## config.mk

```make
export PLATFORM = ihp-sg13g2
export DESIGN_NAME = ex_mem_stage_flat
export DESIGN_NICKNAME = d
export VERILOG_FILES = /design/src/rtl/ex_mem_stage_if.sv /design/src/rtl/ex_mem_stage.sv /design/src/flat_wrapper.sv
export SDC_FILE = /design/constraint.sdc
export NUM_CORES = 1
export LEC_CHECK = 0
export ABC_AREA = 1
export BUFFER_PORTS_ARGS = -buffer_cell sg13g2_buf_1
export CORE_MARGIN = 24
export CORE_UTILIZATION = 48
export DETAILED_ROUTE_END_ITERATION = 10
export GPL_ROUTABILITY_DRIVEN = 1
export PLACE_DENSITY = 0.82
export SYNTH_ARGS = -nofsm -noshare
export SYNTH_HDL_FRONTEND = slang
export SYNTH_SLANG_ARGS = --single-unit
```

## constraint.sdc

```tcl
create_clock -name clk -period 6.2 [get_ports clk]
set_clock_uncertainty 0.2 [all_clocks]
set_input_delay 0.62 -clock clk [delete_from_list [all_inputs] [get_ports clk]]
set_output_delay 0.62 -clock clk [all_outputs]
set_load 0.05 [all_outputs]
```

## src/rtl/ex_mem_stage_if.sv

```systemverilog
// rtl/ex_mem_stage_if.sv - EX-side instruction bundle in, MEM-side pipeline register out
interface ex_mem_stage_if #(
    parameter int DATA_W = 64,
    parameter int PC_W   = 32
);
    logic [DATA_W-1:0] EXE_Result;
    logic              EXE_Zero;
    logic              Overflow;
    logic [4:0]        ex_op;
    logic              ex_valid;
    logic              ex_reg_write;
    logic              ex_fp_write;
    logic              ex_mem_read;
    logic              ex_mem_write;
    logic              ex_trap_en;
    logic [4:0]        ex_rd;
    logic [DATA_W-1:0] ex_store_data;
    logic [1:0]        ex_branch;
    logic [PC_W-1:0]   ex_pc_plus4;
    logic [PC_W-1:0]   ex_branch_target;

    logic [DATA_W-1:0] MEM_Result;
    logic [DATA_W-1:0] MEM_StoreData;
    logic [4:0]        MEM_Rd;
    logic              MEM_Valid;
    logic              MEM_RegWrite;
    logic              MEM_FpWrite;
    logic              MEM_MemRead;
    logic              MEM_MemWrite;

    modport master (
        output EXE_Result, EXE_Zero, Overflow, ex_op, ex_valid, ex_reg_write,
               ex_fp_write, ex_mem_read, ex_mem_write, ex_trap_en, ex_rd,
               ex_store_data, ex_branch, ex_pc_plus4, ex_branch_target,
        input  MEM_Result, MEM_StoreData, MEM_Rd, MEM_Valid, MEM_RegWrite,
               MEM_FpWrite, MEM_MemRead, MEM_MemWrite
    );

    modport slave (
        input  EXE_Result, EXE_Zero, Overflow, ex_op, ex_valid, ex_reg_write,
               ex_fp_write, ex_mem_read, ex_mem_write, ex_trap_en, ex_rd,
               ex_store_data, ex_branch, ex_pc_plus4, ex_branch_target,
        output MEM_Result, MEM_StoreData, MEM_Rd, MEM_Valid, MEM_RegWrite,
               MEM_FpWrite, MEM_MemRead, MEM_MemWrite
    );
endinterface

```

## src/rtl/ex_mem_stage.sv

```systemverilog
// rtl/ex_mem_stage.sv - EX/MEM pipeline register with branch resolve, FP condition and overflow trap
module ex_mem_stage #(
    parameter int DATA_W = 64,
    parameter int PC_W   = 32
) (
    input  logic            clk,
    input  logic            rst,
    input  logic            stall,
    input  logic            flush,
    input  logic            exc_ack,
    ex_mem_stage_if.slave   ex_mem,
    output logic            branch_taken,
    output logic [PC_W-1:0] branch_pc,
    output logic            fp_cond,
    output logic            exc_req,
    output logic [PC_W-1:0] epc
);
    typedef enum logic {NORMAL = 1'b0, EXC_PENDING = 1'b1} state_t;

    state_t            state_q, state_d;
    logic [DATA_W-1:0] result_q, result_d;
    logic [DATA_W-1:0] store_q, store_d;
    logic [4:0]        rd_q, rd_d;
    logic              valid_q, valid_d;
    logic              rw_q, rw_d;
    logic              fw_q, fw_d;
    logic              mr_q, mr_d;
    logic              mw_q, mw_d;
    logic              bt_q, bt_d;
    logic [PC_W-1:0]   bpc_q, bpc_d;
    logic              fp_q, fp_d;
    logic [PC_W-1:0]   epc_q, epc_d;

    logic accept, trap, commit, fp_op, take;

    always_comb begin
        state_d  = state_q;
        result_d = result_q;
        store_d  = store_q;
        rd_d     = rd_q;
        valid_d  = valid_q;
        rw_d     = rw_q;
        fw_d     = fw_q;
        mr_d     = mr_q;
        mw_d     = mw_q;
        bt_d     = bt_q;
        bpc_d    = bpc_q;
        fp_d     = fp_q;
        epc_d    = epc_q;
        accept   = !stall && !flush && (state_q == NORMAL) && ex_mem.ex_valid;
        trap     = accept && ex_mem.ex_trap_en && ex_mem.Overflow &&
                   ((ex_mem.ex_op == 5'h03) || (ex_mem.ex_op == 5'h05));
        commit   = accept && !trap;
        fp_op    = (ex_mem.ex_op >= 5'h11) && (ex_mem.ex_op <= 5'h15);
        take     = 1'b0;
        case (ex_mem.ex_branch)
            2'b01:   take = ex_mem.EXE_Zero;
            2'b10:   take = !ex_mem.EXE_Zero;
            2'b11:   take = fp_q;
            default: take = 1'b0;
        endcase

        // A stall without flush freezes everything, including the exception state.
        if (!stall || flush) begin
            result_d = ex_mem.EXE_Result;
            store_d  = ex_mem.ex_store_data;
            rd_d     = ex_mem.ex_rd;
            valid_d  = commit;
            rw_d     = commit && ex_mem.ex_reg_write;
            fw_d     = commit && ex_mem.ex_fp_write;
            mr_d     = commit && ex_mem.ex_mem_read;
            mw_d     = commit && ex_mem.ex_mem_write;
            bt_d     = commit && take;
            if (commit && take)
                bpc_d = ex_mem.ex_branch_target;
            if (commit && fp_op)
                fp_d = ex_mem.EXE_Zero;
            if (trap) begin
                epc_d   = ex_mem.ex_pc_plus4 - PC_W'(4);
                state_d = EXC_PENDING;
            end else if ((state_q == EXC_PENDING) && exc_ack) begin
                state_d = NORMAL;
            end
        end
    end

    always_ff @(posedge clk or posedge rst) begin
        if (rst) begin
            state_q  <= NORMAL;
            result_q <= '0;
            store_q  <= '0;
            rd_q     <= '0;
            valid_q  <= 1'b0;
            rw_q     <= 1'b0;
            fw_q     <= 1'b0;
            mr_q     <= 1'b0;
            mw_q     <= 1'b0;
            bt_q     <= 1'b0;
            bpc_q    <= '0;
            fp_q     <= 1'b0;
            epc_q    <= '0;
        end else begin
            state_q  <= state_d;
            result_q <= result_d;
            store_q  <= store_d;
            rd_q     <= rd_d;
            valid_q  <= valid_d;
            rw_q     <= rw_d;
            fw_q     <= fw_d;
            mr_q     <= mr_d;
            mw_q     <= mw_d;
            bt_q     <= bt_d;
            bpc_q    <= bpc_d;
            fp_q     <= fp_d;
            epc_q    <= epc_d;
        end
    end

    assign ex_mem.MEM_Result    = result_q;
    assign ex_mem.MEM_StoreData = store_q;
    assign ex_mem.MEM_Rd        = rd_q;
    assign ex_mem.MEM_Valid     = valid_q;
    assign ex_mem.MEM_RegWrite  = rw_q;
    assign ex_mem.MEM_FpWrite   = fw_q;
    assign ex_mem.MEM_MemRead   = mr_q;
    assign ex_mem.MEM_MemWrite  = mw_q;
    assign branch_taken         = bt_q;
    assign branch_pc            = bpc_q;
    assign fp_cond              = fp_q;
    assign exc_req              = (state_q == EXC_PENDING);
    assign epc                  = epc_q;
endmodule
```

## src/flat_wrapper.sv

```systemverilog
// flat-port wrapper written by rule: the top's interface ports become plain ports
module ex_mem_stage_flat 
#(
    parameter int DATA_W = 64,
    parameter int PC_W   = 32
)
  (clk, rst, stall, flush, exc_ack, branch_taken, branch_pc, fp_cond, exc_req, epc, ex_mem_EXE_Result, ex_mem_EXE_Zero, ex_mem_Overflow, ex_mem_ex_op, ex_mem_ex_valid, ex_mem_ex_reg_write, ex_mem_ex_fp_write, ex_mem_ex_mem_read, ex_mem_ex_mem_write, ex_mem_ex_trap_en, ex_mem_ex_rd, ex_mem_ex_store_data, ex_mem_ex_branch, ex_mem_ex_pc_plus4, ex_mem_ex_branch_target, ex_mem_MEM_Result, ex_mem_MEM_StoreData, ex_mem_MEM_Rd, ex_mem_MEM_Valid, ex_mem_MEM_RegWrite, ex_mem_MEM_FpWrite, ex_mem_MEM_MemRead, ex_mem_MEM_MemWrite);
  ex_mem_stage_if #(.DATA_W(DATA_W), .PC_W(PC_W)) ex_mem_i ();
  input  logic clk;
  input  logic rst;
  input  logic stall;
  input  logic flush;
  input  logic exc_ack;
  output logic branch_taken;
  output logic [PC_W-1:0] branch_pc;
  output logic fp_cond;
  output logic exc_req;
  output logic [PC_W-1:0] epc;
  input wire logic [$bits(ex_mem_i.EXE_Result)-1:0] ex_mem_EXE_Result;
  input wire logic [$bits(ex_mem_i.EXE_Zero)-1:0] ex_mem_EXE_Zero;
  input wire logic [$bits(ex_mem_i.Overflow)-1:0] ex_mem_Overflow;
  input wire logic [$bits(ex_mem_i.ex_op)-1:0] ex_mem_ex_op;
  input wire logic [$bits(ex_mem_i.ex_valid)-1:0] ex_mem_ex_valid;
  input wire logic [$bits(ex_mem_i.ex_reg_write)-1:0] ex_mem_ex_reg_write;
  input wire logic [$bits(ex_mem_i.ex_fp_write)-1:0] ex_mem_ex_fp_write;
  input wire logic [$bits(ex_mem_i.ex_mem_read)-1:0] ex_mem_ex_mem_read;
  input wire logic [$bits(ex_mem_i.ex_mem_write)-1:0] ex_mem_ex_mem_write;
  input wire logic [$bits(ex_mem_i.ex_trap_en)-1:0] ex_mem_ex_trap_en;
  input wire logic [$bits(ex_mem_i.ex_rd)-1:0] ex_mem_ex_rd;
  input wire logic [$bits(ex_mem_i.ex_store_data)-1:0] ex_mem_ex_store_data;
  input wire logic [$bits(ex_mem_i.ex_branch)-1:0] ex_mem_ex_branch;
  input wire logic [$bits(ex_mem_i.ex_pc_plus4)-1:0] ex_mem_ex_pc_plus4;
  input wire logic [$bits(ex_mem_i.ex_branch_target)-1:0] ex_mem_ex_branch_target;
  output wire logic [$bits(ex_mem_i.MEM_Result)-1:0] ex_mem_MEM_Result;
  output wire logic [$bits(ex_mem_i.MEM_StoreData)-1:0] ex_mem_MEM_StoreData;
  output wire logic [$bits(ex_mem_i.MEM_Rd)-1:0] ex_mem_MEM_Rd;
  output wire logic [$bits(ex_mem_i.MEM_Valid)-1:0] ex_mem_MEM_Valid;
  output wire logic [$bits(ex_mem_i.MEM_RegWrite)-1:0] ex_mem_MEM_RegWrite;
  output wire logic [$bits(ex_mem_i.MEM_FpWrite)-1:0] ex_mem_MEM_FpWrite;
  output wire logic [$bits(ex_mem_i.MEM_MemRead)-1:0] ex_mem_MEM_MemRead;
  output wire logic [$bits(ex_mem_i.MEM_MemWrite)-1:0] ex_mem_MEM_MemWrite;
  assign ex_mem_i.EXE_Result = ex_mem_EXE_Result;
  assign ex_mem_i.EXE_Zero = ex_mem_EXE_Zero;
  assign ex_mem_i.Overflow = ex_mem_Overflow;
  assign ex_mem_i.ex_op = ex_mem_ex_op;
  assign ex_mem_i.ex_valid = ex_mem_ex_valid;
  assign ex_mem_i.ex_reg_write = ex_mem_ex_reg_write;
  assign ex_mem_i.ex_fp_write = ex_mem_ex_fp_write;
  assign ex_mem_i.ex_mem_read = ex_mem_ex_mem_read;
  assign ex_mem_i.ex_mem_write = ex_mem_ex_mem_write;
  assign ex_mem_i.ex_trap_en = ex_mem_ex_trap_en;
  assign ex_mem_i.ex_rd = ex_mem_ex_rd;
  assign ex_mem_i.ex_store_data = ex_mem_ex_store_data;
  assign ex_mem_i.ex_branch = ex_mem_ex_branch;
  assign ex_mem_i.ex_pc_plus4 = ex_mem_ex_pc_plus4;
  assign ex_mem_i.ex_branch_target = ex_mem_ex_branch_target;
  assign ex_mem_MEM_Result = ex_mem_i.MEM_Result;
  assign ex_mem_MEM_StoreData = ex_mem_i.MEM_StoreData;
  assign ex_mem_MEM_Rd = ex_mem_i.MEM_Rd;
  assign ex_mem_MEM_Valid = ex_mem_i.MEM_Valid;
  assign ex_mem_MEM_RegWrite = ex_mem_i.MEM_RegWrite;
  assign ex_mem_MEM_FpWrite = ex_mem_i.MEM_FpWrite;
  assign ex_mem_MEM_MemRead = ex_mem_i.MEM_MemRead;
  assign ex_mem_MEM_MemWrite = ex_mem_i.MEM_MemWrite;
  ex_mem_stage #(.DATA_W(DATA_W), .PC_W(PC_W)) u_core (.clk(clk), .rst(rst), .stall(stall), .flush(flush), .exc_ack(exc_ack), .ex_mem(ex_mem_i), .branch_taken(branch_taken), .branch_pc(branch_pc), .fp_cond(fp_cond), .exc_req(exc_req), .epc(epc));
endmodule
```

==> flow_summary_export.csv, run 1 <==
group,metric,value,unit
cts,cts_resized,0,
worst_setup_path,arrival,2590,ps
global_routing,grt_max_degree,9,
logic_synthesis,ys_warn_count,1,
floorplanning,core_area,30600,µm²
logic_synthesis,synth_cell_type_count,28,
pwr,total_power,3.57,mW
place,dp_slack,3240,ps
drt,vias_per_cell,5.80,
sta,rsz0062_at_grt,"no",
sta,slew_violations,0,
drt,wl,40400,µm
floorplanning,die_w,225,µm
cts,ctsHoldBuffers,0,
drt,vias,6296,
sta,setup_viol,0,
place,placed_area,18300,µm²
cells_and_area,stdcell_area,19700,µm²
logic_synthesis,yosysMostFrequentCell,"dfrbpq_1",
floorplanning,start_util,48.9,%
place,port_buffers,421,
sta,hold_ws,95.1,ps
global_routing,grt_pass1_wl,57500,µm
cts,tritoncts,"built",
floorplanning,io_pins,422,
cts,clock-sinks,205,
place,dp_hpwl,33600,µm
logic_synthesis,ys.flop_type,"dfrbpq_1",
cts,clk_pin_slew,30,ps
floorplanning,dieArea,50400,µm²
drt,drcViolationCount,0,
logic_synthesis,ys_top_cells_by_count,"dfrbpq_1, mux2_1, inv_1",
pwr,p_leak,834,nW
worst_setup_path,end_kind,"flop",
global_routing,grt.total_usage,10.3,%
drt,drt-pass1-iter-count,4,
pwr,cellPowerDensity,181,nW/µm²
drt,wl_per_cell,37.2,µm
sta,setup_slack,3580,ps
logic_synthesis,avgSynthCellArea,25.3,µm²
cts,cts.path.max_buffers,3,
cells_and_area,diodes,0,
worst_setup_path,required,6170,ps
floorplanning,dieHeight,225,µm
sta,min_period,2620,ps
min_path,holdCritPathClass,"flop to flop",
sta,hold_viol,0,
global_routing,grt_remaining_overflow,0,
logic_synthesis,yosys.area.top_type_share,67.1,%
floorplanning,fp-row-count,46,
logic_synthesis,synth_compound_area_share,3.67,%
sta,fmax,382,MHz
cts,clock_latency,290,ps
sta,drv_fanout,0,
floorplanning,taps,0,
place,routabilityCongestion,0.643,
logic_synthesis,synth_seq_area_share,67.1,%
cts,cts_root_buffer,"buf_8",
outcome,status,"completed",
cts,cts_setup_buffers,0,
cells_and_area,areaGrowthSynthToFinish,31.6,%
logic_synthesis,synth_comb_area_leader,"multiplexers",
sta,finalCritPeriodShare,42.3,%
drt,drtAntennaViolNets,0,
cells_and_area,layout.nets,1301,
sta,tns,0,ps
cts,cts_buffers,31,
sta,relSlewSlack,83.1,%
logic_synthesis,synth_xor_area_share,0.388,%
worst_setup_path,critPathMaxFanout,8,
global_routing,antenna_found_initial,0,
logic_synthesis,synth_simple_gate_area_share,5.69,%
logic_synthesis,synthesis.area,15000,µm²
logic_synthesis,synthTopCellsByArea,"dfrbpq_1, mux2_1, nand2_1",
logic_synthesis,synthCells,591,
logic_synthesis,synth_nets,808,
pwr,vdd_drop_max,2.26,mV
worst_setup_path,startpoint_type,"input port",
cts,h-tree-depth,2,
logic_synthesis,synthMuxAreaShare,20.5,%
worst_setup_path,critPathKind,"input port to flop",
logic_synthesis,synth-seq-cells,205,
drt,drt_iter0_drc,227,
sta,worstMarginPinSlew,425,ps
logic_synthesis,synth_top_area_cell,"dfrbpq_1",
global_routing,grt_pass1_vias,6804,
flow_run,max_cap_violations,0,
cells_and_area,drive_gt1_share,4.06,%
[worst paths after layout]
| path | cells after the start | slack (ps) | startpoint | to |
|---|---|---|---|---|
| worst min-delay path | 2 | 100 | u_core.ex_mem.MEM_FpWrite | u_core.ex_mem.MEM_FpWrite |
| worst min register to register | 2 | 100 | u_core.ex_mem.MEM_FpWrite | u_core.ex_mem.MEM_FpWrite |
| worst max register to register | 7 | 3800 | u_core.exc_req | u_core.branch_pc[16] |
| max in group asynchronous | 8 | 4020 | rst | u_core.ex_mem.MEM_Result[14] |
| min in group asynchronous | 3 | 570 | rst | u_core.ex_mem.MEM_Result[55] |
| worst max-delay path | 8 | 3580 | flush | u_core.branch_pc[16] |
[layout make-up]
type	instances	area, µm²
fill	1389	10900
multi-input combinational	325	4530
timing repair buffer	485	3520
inverter	36	196
clock buffer	34	1410
sequential	205	10000
[cells by family after synthesis]
kind of cell              Yosys count
AOI/OAI and AO/OA                  54
and+or+nand+nor                    98
buffers and inverters              61
xor gates and xnor gates            4
muxes                             169
DFF                               205
[stage by stage]
stage,std cells,util [%]
after CTS,1085,64.3
after floorplan,591,-
after detailed placement,1051,59.7
after global placement,1051,59.7
final,1085,64.3
after global routing,1085,64.3
[critical path: stages]
cell	delay [ps]
buf_1	60
nor4_1	350
inv_1	140
nor2_1	280
nand3_1	460
buf_1	260
buf_1	240
mux2_1	190
[cell usage in the layout (no fill, tap or decap), drive strengths merged, types with 2 or more instances in the layout]
cell | netlist | final
nor2 | 24 | 24
xor2 | 2 | 2
a21o | 11 | 11
nor4 | 3 | 3
nand2 | 36 | 36
nand4 | 6 | 6
inv | 36 | 36
nor2b | 4 | 4
o21ai | 14 | 14
nand2b | 10 | 10
a22oi | 11 | 11
dfrbpq | 205 | 205
xnor2 | 2 | 2
a21oi | 18 | 18
buf | 25 | 519
nor3 | 5 | 5
mux2 | 169 | 169
nand3 | 6 | 6
[routing by layer]
metal | share of wire [%] | up-vias | wire [µm] | track usage, %
Metal1 | - | 3195 | - | -
Metal2 | 49 | 3039 | 19900 | 23.3
Metal3 | 50 | 62 | 20200 | 18.3
Metal4 | 0.57 | 0 | 232 | 0
Metal5 | 0 | - | 0 | 0
[registers in the layout (all words and copies together) (netlist names), 5 cells and up]
signal                       flops
u_core.branch_pc                32
u_core.epc                      32
u_core.ex_mem.MEM_Rd             5
u_core.ex_mem.MEM_Result        64
u_core.ex_mem.MEM_StoreData     64
[report_power, final]
part,switching (mW),total (mW),internal [mW]
Combinational,0.360,0.507,0.147
Clock,0.370,1.09,0.723
Sequential,0.0478,1.97,1.92
(Power assumes the default switching activity.)
==> inputs of run 2 (changes only) <==
==> constraint.sdc (replaced) <==
create_clock -name clk -period 2.5 [get_ports clk]
set_clock_uncertainty 0.2 [all_clocks]
set_input_delay 0.25 -clock clk [delete_from_list [all_inputs] [get_ports clk]]
set_output_delay 0.25 -clock clk [all_outputs]
set_load 0.05 [all_outputs]
==> run 2 against run 1 <==
Sequential share of layout area down 7.1 points; cell area increased by 16%; count of clock-buffer cells in the layout stayed put; critical path depth is 4 higher; hold slack got worse by 74 ps; cell count rose by 18%; critical endpoint is now u_core.epc[30]; largest power group unchanged.
==> flow_summary_export.csv, run 2 (same netlist as run 1, synthesis figures left out) <==
group,metric,value,unit
outcome,status,"completed",
floorplanning,io_pins,422,
pwr,vdd_drop_max,4.63,mV
drt,routed.top_layer,"Metal5",
worst_setup_path,cpMaxStageDelayCell,"dlygate4sd3_1",
min_path,holdPathEnd,"u_core.epc[9]",
sta,min_period,2220,ps
min_path,hp-start,"ex_mem_ex_pc_plus4[9]",
drt,drt_iter0_drc,468,
worst_setup_path,cp_slowest_stage_delay,360,ps
worst_setup_path,critPathKind,"input port to flop",
global_routing,grt.total_usage,12.9,%
global_routing,grt_remaining_overflow,0,
worst_setup_path,crit_family,"simple AND/OR/NAND/NOR gates",
place,port_buffers,421,
worst_setup_path,startpoint_type,"input port",
cts,cts_resized,0,
cells_and_area,layout_commonest_cell,"buf_1",
cells_and_area,areaGrowthSynthToFinish,52.8,%
cts,clock-sinks,205,
cts,tritoncts,"built",
sta,finalCritPeriodShare,88.8,%
drt,wl_per_cell,39.5,µm
drt,drt-pass1-iter-count,5,
flow_run,max_cap_violations,0,
worst_setup_path,required,2480,ps
global_routing,grt_pass1_wl,72100,µm
drt,route.metal4.wl,2750,µm
place,placed_cells,1061,
cells_and_area,n_fill_cell,1026,
pwr,cellPowerDensity,401,nW/µm²
drt,metal3WireLength,22600,µm
drt,drtAntennaViolNets,0,
cells_and_area,final_cells,1283,
cts,cts_setup_buffers,0,
sta,relSlewSlack,80.0,%
sta,fmax,451,MHz
global_routing,grt_max_degree,9,
worst_setup_path,r2r_start,"u_core.exc_req",
sta,drv_fanout,0,
drt,vias,7829,
cts,clk_pin_slew,30,ps
floorplanning,die_w,225,µm
sta,rsz0062_at_grt,"no",
cts,cts_buffers,31,
cells_and_area,diodes,0,
cts,h-tree-depth,2,
cts,clock_latency,300,ps
worst_setup_path,r2r-end,"u_core.branch_pc[23]",
worst_setup_path,r2r_cells,9,
drt,drcViolationCount,0,
sta,worstMarginPinSlew,501,ps
floorplanning,dieArea,50400,µm²
floorplanning,core_area,30600,µm²
cts,cts_root_buffer,"buf_8",
sta,hold_viol,0,
cells_and_area,final_cell_mix,"buf_1, dfrbpq_1, dlygate4sd3_1, mux2_1, inv_1",
cells_and_area,layout.nets,1499,
sta,tns,0,ps
drt,wl,50700,µm
place,routabilityCongestion,0.642,
pwr,p_leak,740,nW
floorplanning,taps,0,
worst_setup_path,critPathMaxFanout,8,
global_routing,grt_pass1_vias,8104,
worst_setup_path,rrSetupSlack,480,ps
drt,wl_metal2,25300,µm
sta,slew_violations,0,
min_path,holdCritPathClass,"input port to flop",
drt,vias_per_cell,6.10,
sta,setup_viol,0,
worst_setup_path,worstPathCellList,"dlygate4sd3_1 -> buf_1 -> nor2_2 -> nand4_1 -> nor3_2 -> nand4_1 -> nor3_2 -> nand3_1 -> nor2_2 -> nor2_2 -> nand2_1 -> nand2_2",
cells_and_area,drive_gt1_share,3.90,%
worst_setup_path,arrival,2200,ps
place,dp_hpwl,32800,µm
worst_setup_path,cp_common_cell,"nor2_2",
min_path,hold_depth,4,
worst_setup_path,end_kind,"flop",
worst_setup_path,path_buf_inv,2,
cts,ctsHoldBuffers,188,
floorplanning,start_util,48.9,%
floorplanning,dieHeight,225,µm
global_routing,antenna_found_initial,0,
cts,cts.path.max_buffers,3,
floorplanning,fp-row-count,46,
==> run 2: where the power goes <==
group          total [mW]  internal, mW  switching [mW]
combinational        1.50         0.525           0.972
sequential           4.92          4.77           0.145
clock                2.76          1.79           0.967
==> run 2: worst register-to-register path: stages (launching register included) <==
cell      delay [ps]
dfrbpq_1         190
nor4_1           200
inv_1            120
nor2b_1           80
nand2_1          200
inv_1             90
nor2_1            70
nand3_1          210
buf_1            280
mux2_1           240
==> run 2: area by class of cell <==
class                      count  area, µm²  area share (%)
clock buffer                  34       1410            6.17
sequential                   205      10000            43.9
inverter                      36        198           0.865
multi-input combinational    325       4530            19.8
timing repair buffer         683       6690            29.3
==> run 2: worst max-delay path by stage <==
| stage | from | to | slack [ps] | depth (start not counted) |
|---|---|---|---|---|
| after floorplan | rst | u_core.branch_pc[0] | 80 | 1 |
| after global placement | ex_mem_ex_pc_plus4[2] | u_core.epc[30] | 520 | 11 |
| after detailed placement | ex_mem_ex_pc_plus4[2] | u_core.epc[30] | 470 | 11 |
| after CTS | ex_mem_ex_pc_plus4[2] | u_core.epc[30] | 410 | 12 |
| after global routing | ex_mem_ex_pc_plus4[2] | u_core.epc[30] | 160 | 12 |
| final | ex_mem_ex_pc_plus4[2] | u_core.epc[30] | 280 | 12 |
==> run 2: metrics by stage <==
stage	utilization [%]	hold WS (ps)	setup slack [ps]	power, mW	instance area (µm²)
2_1_floorplan	-	132	79.0	5.77	15000
3_3_place_gp	60.0	80.6	517	6.14	18400
3_5_place_dp	60.0	82.1	470	6.17	18400
4_1_cts	74.7	1.23	409	9.06	22900
5_1_grt	74.7	20.1	162	9.36	22900
6_report	74.7	21.2	280	9.17	22900
==> run 2: metal layers <==
layer	vias to the layer above	global-route usage [%]
Metal1	3591	-
Metal2	3897	31.7
Metal3	337	20.0
Metal4	4	1.22
Metal5	-	0.0341
==> inputs of run 3 (changes only) <==
--- a/config.mk
+++ b/config.mk
@@ -5,7 +5,6 @@
 export SDC_FILE = /design/constraint.sdc
 export NUM_CORES = 1
 export LEC_CHECK = 0
-export ABC_AREA = 1
 export BUFFER_PORTS_ARGS = -buffer_cell sg13g2_buf_1
 export CORE_MARGIN = 24
 export CORE_UTILIZATION = 48
==> run 3 against run 2 <==
Combinational power hardly changed; hold slack lost 1.6 ps; sequential cell count unchanged; global-route usage decreased by 0.74 points; critical path type unchanged; clock power is essentially flat; area after synthesis rose by 1.9%; fmax increased by 10%; cell count down 1.7%; via count shrank 5.5%; setup slack better by 210 ps; non-clock buffer count is 5 lower; sequential power about the same.
==> flow_summary_export.csv, run 3 <==
group,metric,value,unit
global_routing,busiest_layer,"Metal2",
worst_setup_path,end_kind,"flop",
sta,slew_violations,0,
cts,clock-sinks,205,
floorplanning,core_area,31000,µm²
outcome,status,"completed",
logic_synthesis,synth_top_area_cell,"dfrbpq_1",
pwr,cellPowerDensity,399,nW/µm²
cells_and_area,diodes,0,
drt,drt-pass1-iter-count,4,
logic_synthesis,synthesis.area,15200,µm²
global_routing,grt_pass1_vias,7962,
cells_and_area,layout_commonest_cell,"buf_1",
drt,drcViolationCount,0,
worst_setup_path,required,2470,ps
logic_synthesis,synthMuxAreaShare,20.4,%
sta,drv_fanout,0,
worst_setup_path,cpMaxStageDelayCell,"nand4_1",
cts,cts_resized,0,
logic_synthesis,ys_warn_count,1,
cts,tritoncts,"built",
logic_synthesis,ys_top_cells_by_count,"dfrbpq_1, mux2_1, nand2_1",
global_routing,grt_pass1_wl,69000,µm
logic_synthesis,synthCells,581,
floorplanning,taps,0,
drt,drt_iter0_drc,511,
cells_and_area,n_fill_cell,1097,
floorplanning,io_pins,422,
worst_setup_path,arrival,1980,ps
floorplanning,die_w,226,µm
worst_setup_path,startpoint_type,"input port",
cells_and_area,layout.nets,1477,
cts,cts_setup_buffers,0,
global_routing,gr-usage-metal4,0.854,%
sta,fmax,498,MHz
cts,clock_latency,290,ps
cts,clk_pin_slew,30,ps
logic_synthesis,synth_simple_gate_area_share,6.27,%
floorplanning,fp-row-count,46,
logic_synthesis,synth_cell_type_count,32,
global_routing,antenna_found_initial,0,
cts,cts.path.max_buffers,3,
sta,relSlewSlack,83.1,%
logic_synthesis,synth_nets,798,
worst_setup_path,cp_slowest_stage_delay,430,ps
global_routing,grt.total_usage,12.2,%
sta,rsz0062_at_grt,"no",
logic_synthesis,yosys.area.top_type_share,65.9,%
worst_setup_path,worstPathCellList,"dlygate4sd3_1 -> buf_1 -> nor4_2 -> nand4_1 -> buf_1 -> nor4_2 -> a21o_1 -> a22oi_1",
sta,min_period,2010,ps
drt,vias,7397,
floorplanning,dieHeight,226,µm
pwr,vdd_drop_max,10.3,mV
floorplanning,dieArea,51200,µm²
sta,worstMarginPinSlew,424,ps
worst_setup_path,critPathKind,"input port to flop",
pwr,p_leak,747,nW
cells_and_area,areaGrowthSynthToFinish,50.3,%
global_routing,grt_remaining_overflow,0,
global_routing,grt_use_metal3,18.7,%
sta,setup_viol,0,
logic_synthesis,yosysMostFrequentCell,"dfrbpq_1",
cts,cts_buffers,31,
place,port_buffers,421,
drt,drtAntennaViolNets,0,
drt,wl_per_cell,38.3,µm
logic_synthesis,synthTopCellsByArea,"dfrbpq_1, mux2_1, xnor2_1",
sta,tns,0,ps
logic_synthesis,synth-seq-cells,205,
sta,hold_viol,0,
min_path,holdCritPathClass,"input port to flop",
logic_synthesis,synth_compound_area_share,2.69,%
place,dp_hpwl,33000,µm
logic_synthesis,synth_seq_area_share,65.9,%
global_routing,grtUsagemetal2,30.4,%
cells_and_area,final_cell_mix,"buf_1, dfrbpq_1, dlygate4sd3_1, mux2_1, buf_16",
floorplanning,start_util,49.2,%
worst_setup_path,critPathMaxFanout,8,
logic_synthesis,ys.flop_type,"dfrbpq_1",
cts,h-tree-depth,2,
drt,wl,48200,µm
sta,finalCritPeriodShare,80.4,%
logic_synthesis,synth_comb_area_leader,"multiplexers",
logic_synthesis,synth_xor_area_share,2.19,%
cts,cts_root_buffer,"buf_8",
flow_run,max_cap_violations,0,
pwr,total_power,9.14,mW
global_routing,grt_max_degree,9,
cells_and_area,drive_gt1_share,4.20,%
logic_synthesis,avgSynthCellArea,26.2,µm²
place,routabilityCongestion,0.646,
drt,vias_per_cell,5.87,
==> run 3: changes by cell type after synthesis, sizes merged, moves of 7 or more <==
cell	change
buf	+7
nand2	-8
xnor2	+15
nor2	-13
a21oi	-11
o21ai	+10
nor3	+8
nor4	+8
inv	-22
==> run 3: path summary, 6_finish.rpt <==
| check | startpoint | cells past startpoint | slack, ps | end |
|---|---|---|---|---|
| setup / recovery | ex_mem_ex_pc_plus4[2] | 8 | 490 | u_core.epc[23] |
| hold / removal | ex_mem_ex_pc_plus4[14] | 3 | 20 | u_core.epc[14] |
| setup reg to reg | u_core.exc_req | 5 | 870 | u_core.branch_pc[11] |
| hold reg to reg | u_core.epc[25] | 2 | 80 | u_core.epc[25] |
| max in group asynchronous | rst | 5 | 1310 | u_core.ex_mem.MEM_StoreData[29] |
| min in group asynchronous | rst | 2 | 50 | u_core.ex_mem.MEM_Result[60] |
==> run 3: per-stage QoR <==
step / instance area (µm²) / instances / hold slack [ps] / setup WS, ps / util, %
detailed placement: 18500 / 1045 / 76.1 / 568 / 59.9
floorplan: 15200 / 581 / 132 / 79.0 / -
finish: 22900 / 1261 / 19.5 / 491 / 74.0
CTS: 22900 / 1261 / 0.800 / 543 / 74.0
global route: 22900 / 1261 / 13.1 / 357 / 74.0
global placement: 18500 / 1045 / 71.7 / 630 / 59.9
==> run 3: kinds of logic after synthesis <==
family / after synthesis
XOR/XNOR: 23
multiplexers: 171
AND/OR/NAND/NOR: 94
buffers and inverters: 46
flip-flops: 205
AO/OA/AOI/OAI: 42
==> run 3: routing by layer <==
layer,up-vias,wire [µm]
Metal1,3567,-
Metal2,3615,25600
Metal3,207,20900
Metal4,8,1680
Metal5,-,99
==> run 3: repair_timing <==
action                                  4_1_cts  5_1_grt
hold endpoints to repair                    182        0
hold buffers                                182        0
endpoints found under the setup margin        0        0
==> run 3: area by class of cell <==
| cell class | count | area (µm²) | share of cell area [%] |
|---|---|---|---|
| Timing Repair Buffer | 678 | 6580 | 28.7 |
| Sequential cell | 205 | 10000 | 43.8 |
| Multi-Input combinational cell | 330 | 4800 | 21.0 |
| Inverter | 14 | 78.0 | 0.340 |
| Clock buffer | 34 | 1410 | 6.16 |
==> run 3: critical path, delay by kind of cell <==
| kind | cells | cell delay [ps] |
|---|---|---|
| compound gates | 2 | 200 |
| buf+inv | 3 | 740 |
| simple gates | 3 | 770 |
==> run 3: where the power goes <==
| group | switching, mW | internal, mW |
|---|---|---|
| clock network | 0.941 | 1.79 |
| registers | 0.134 | 4.79 |
| logic | 0.960 | 0.522 |
| total | 2.03 | 7.11 |
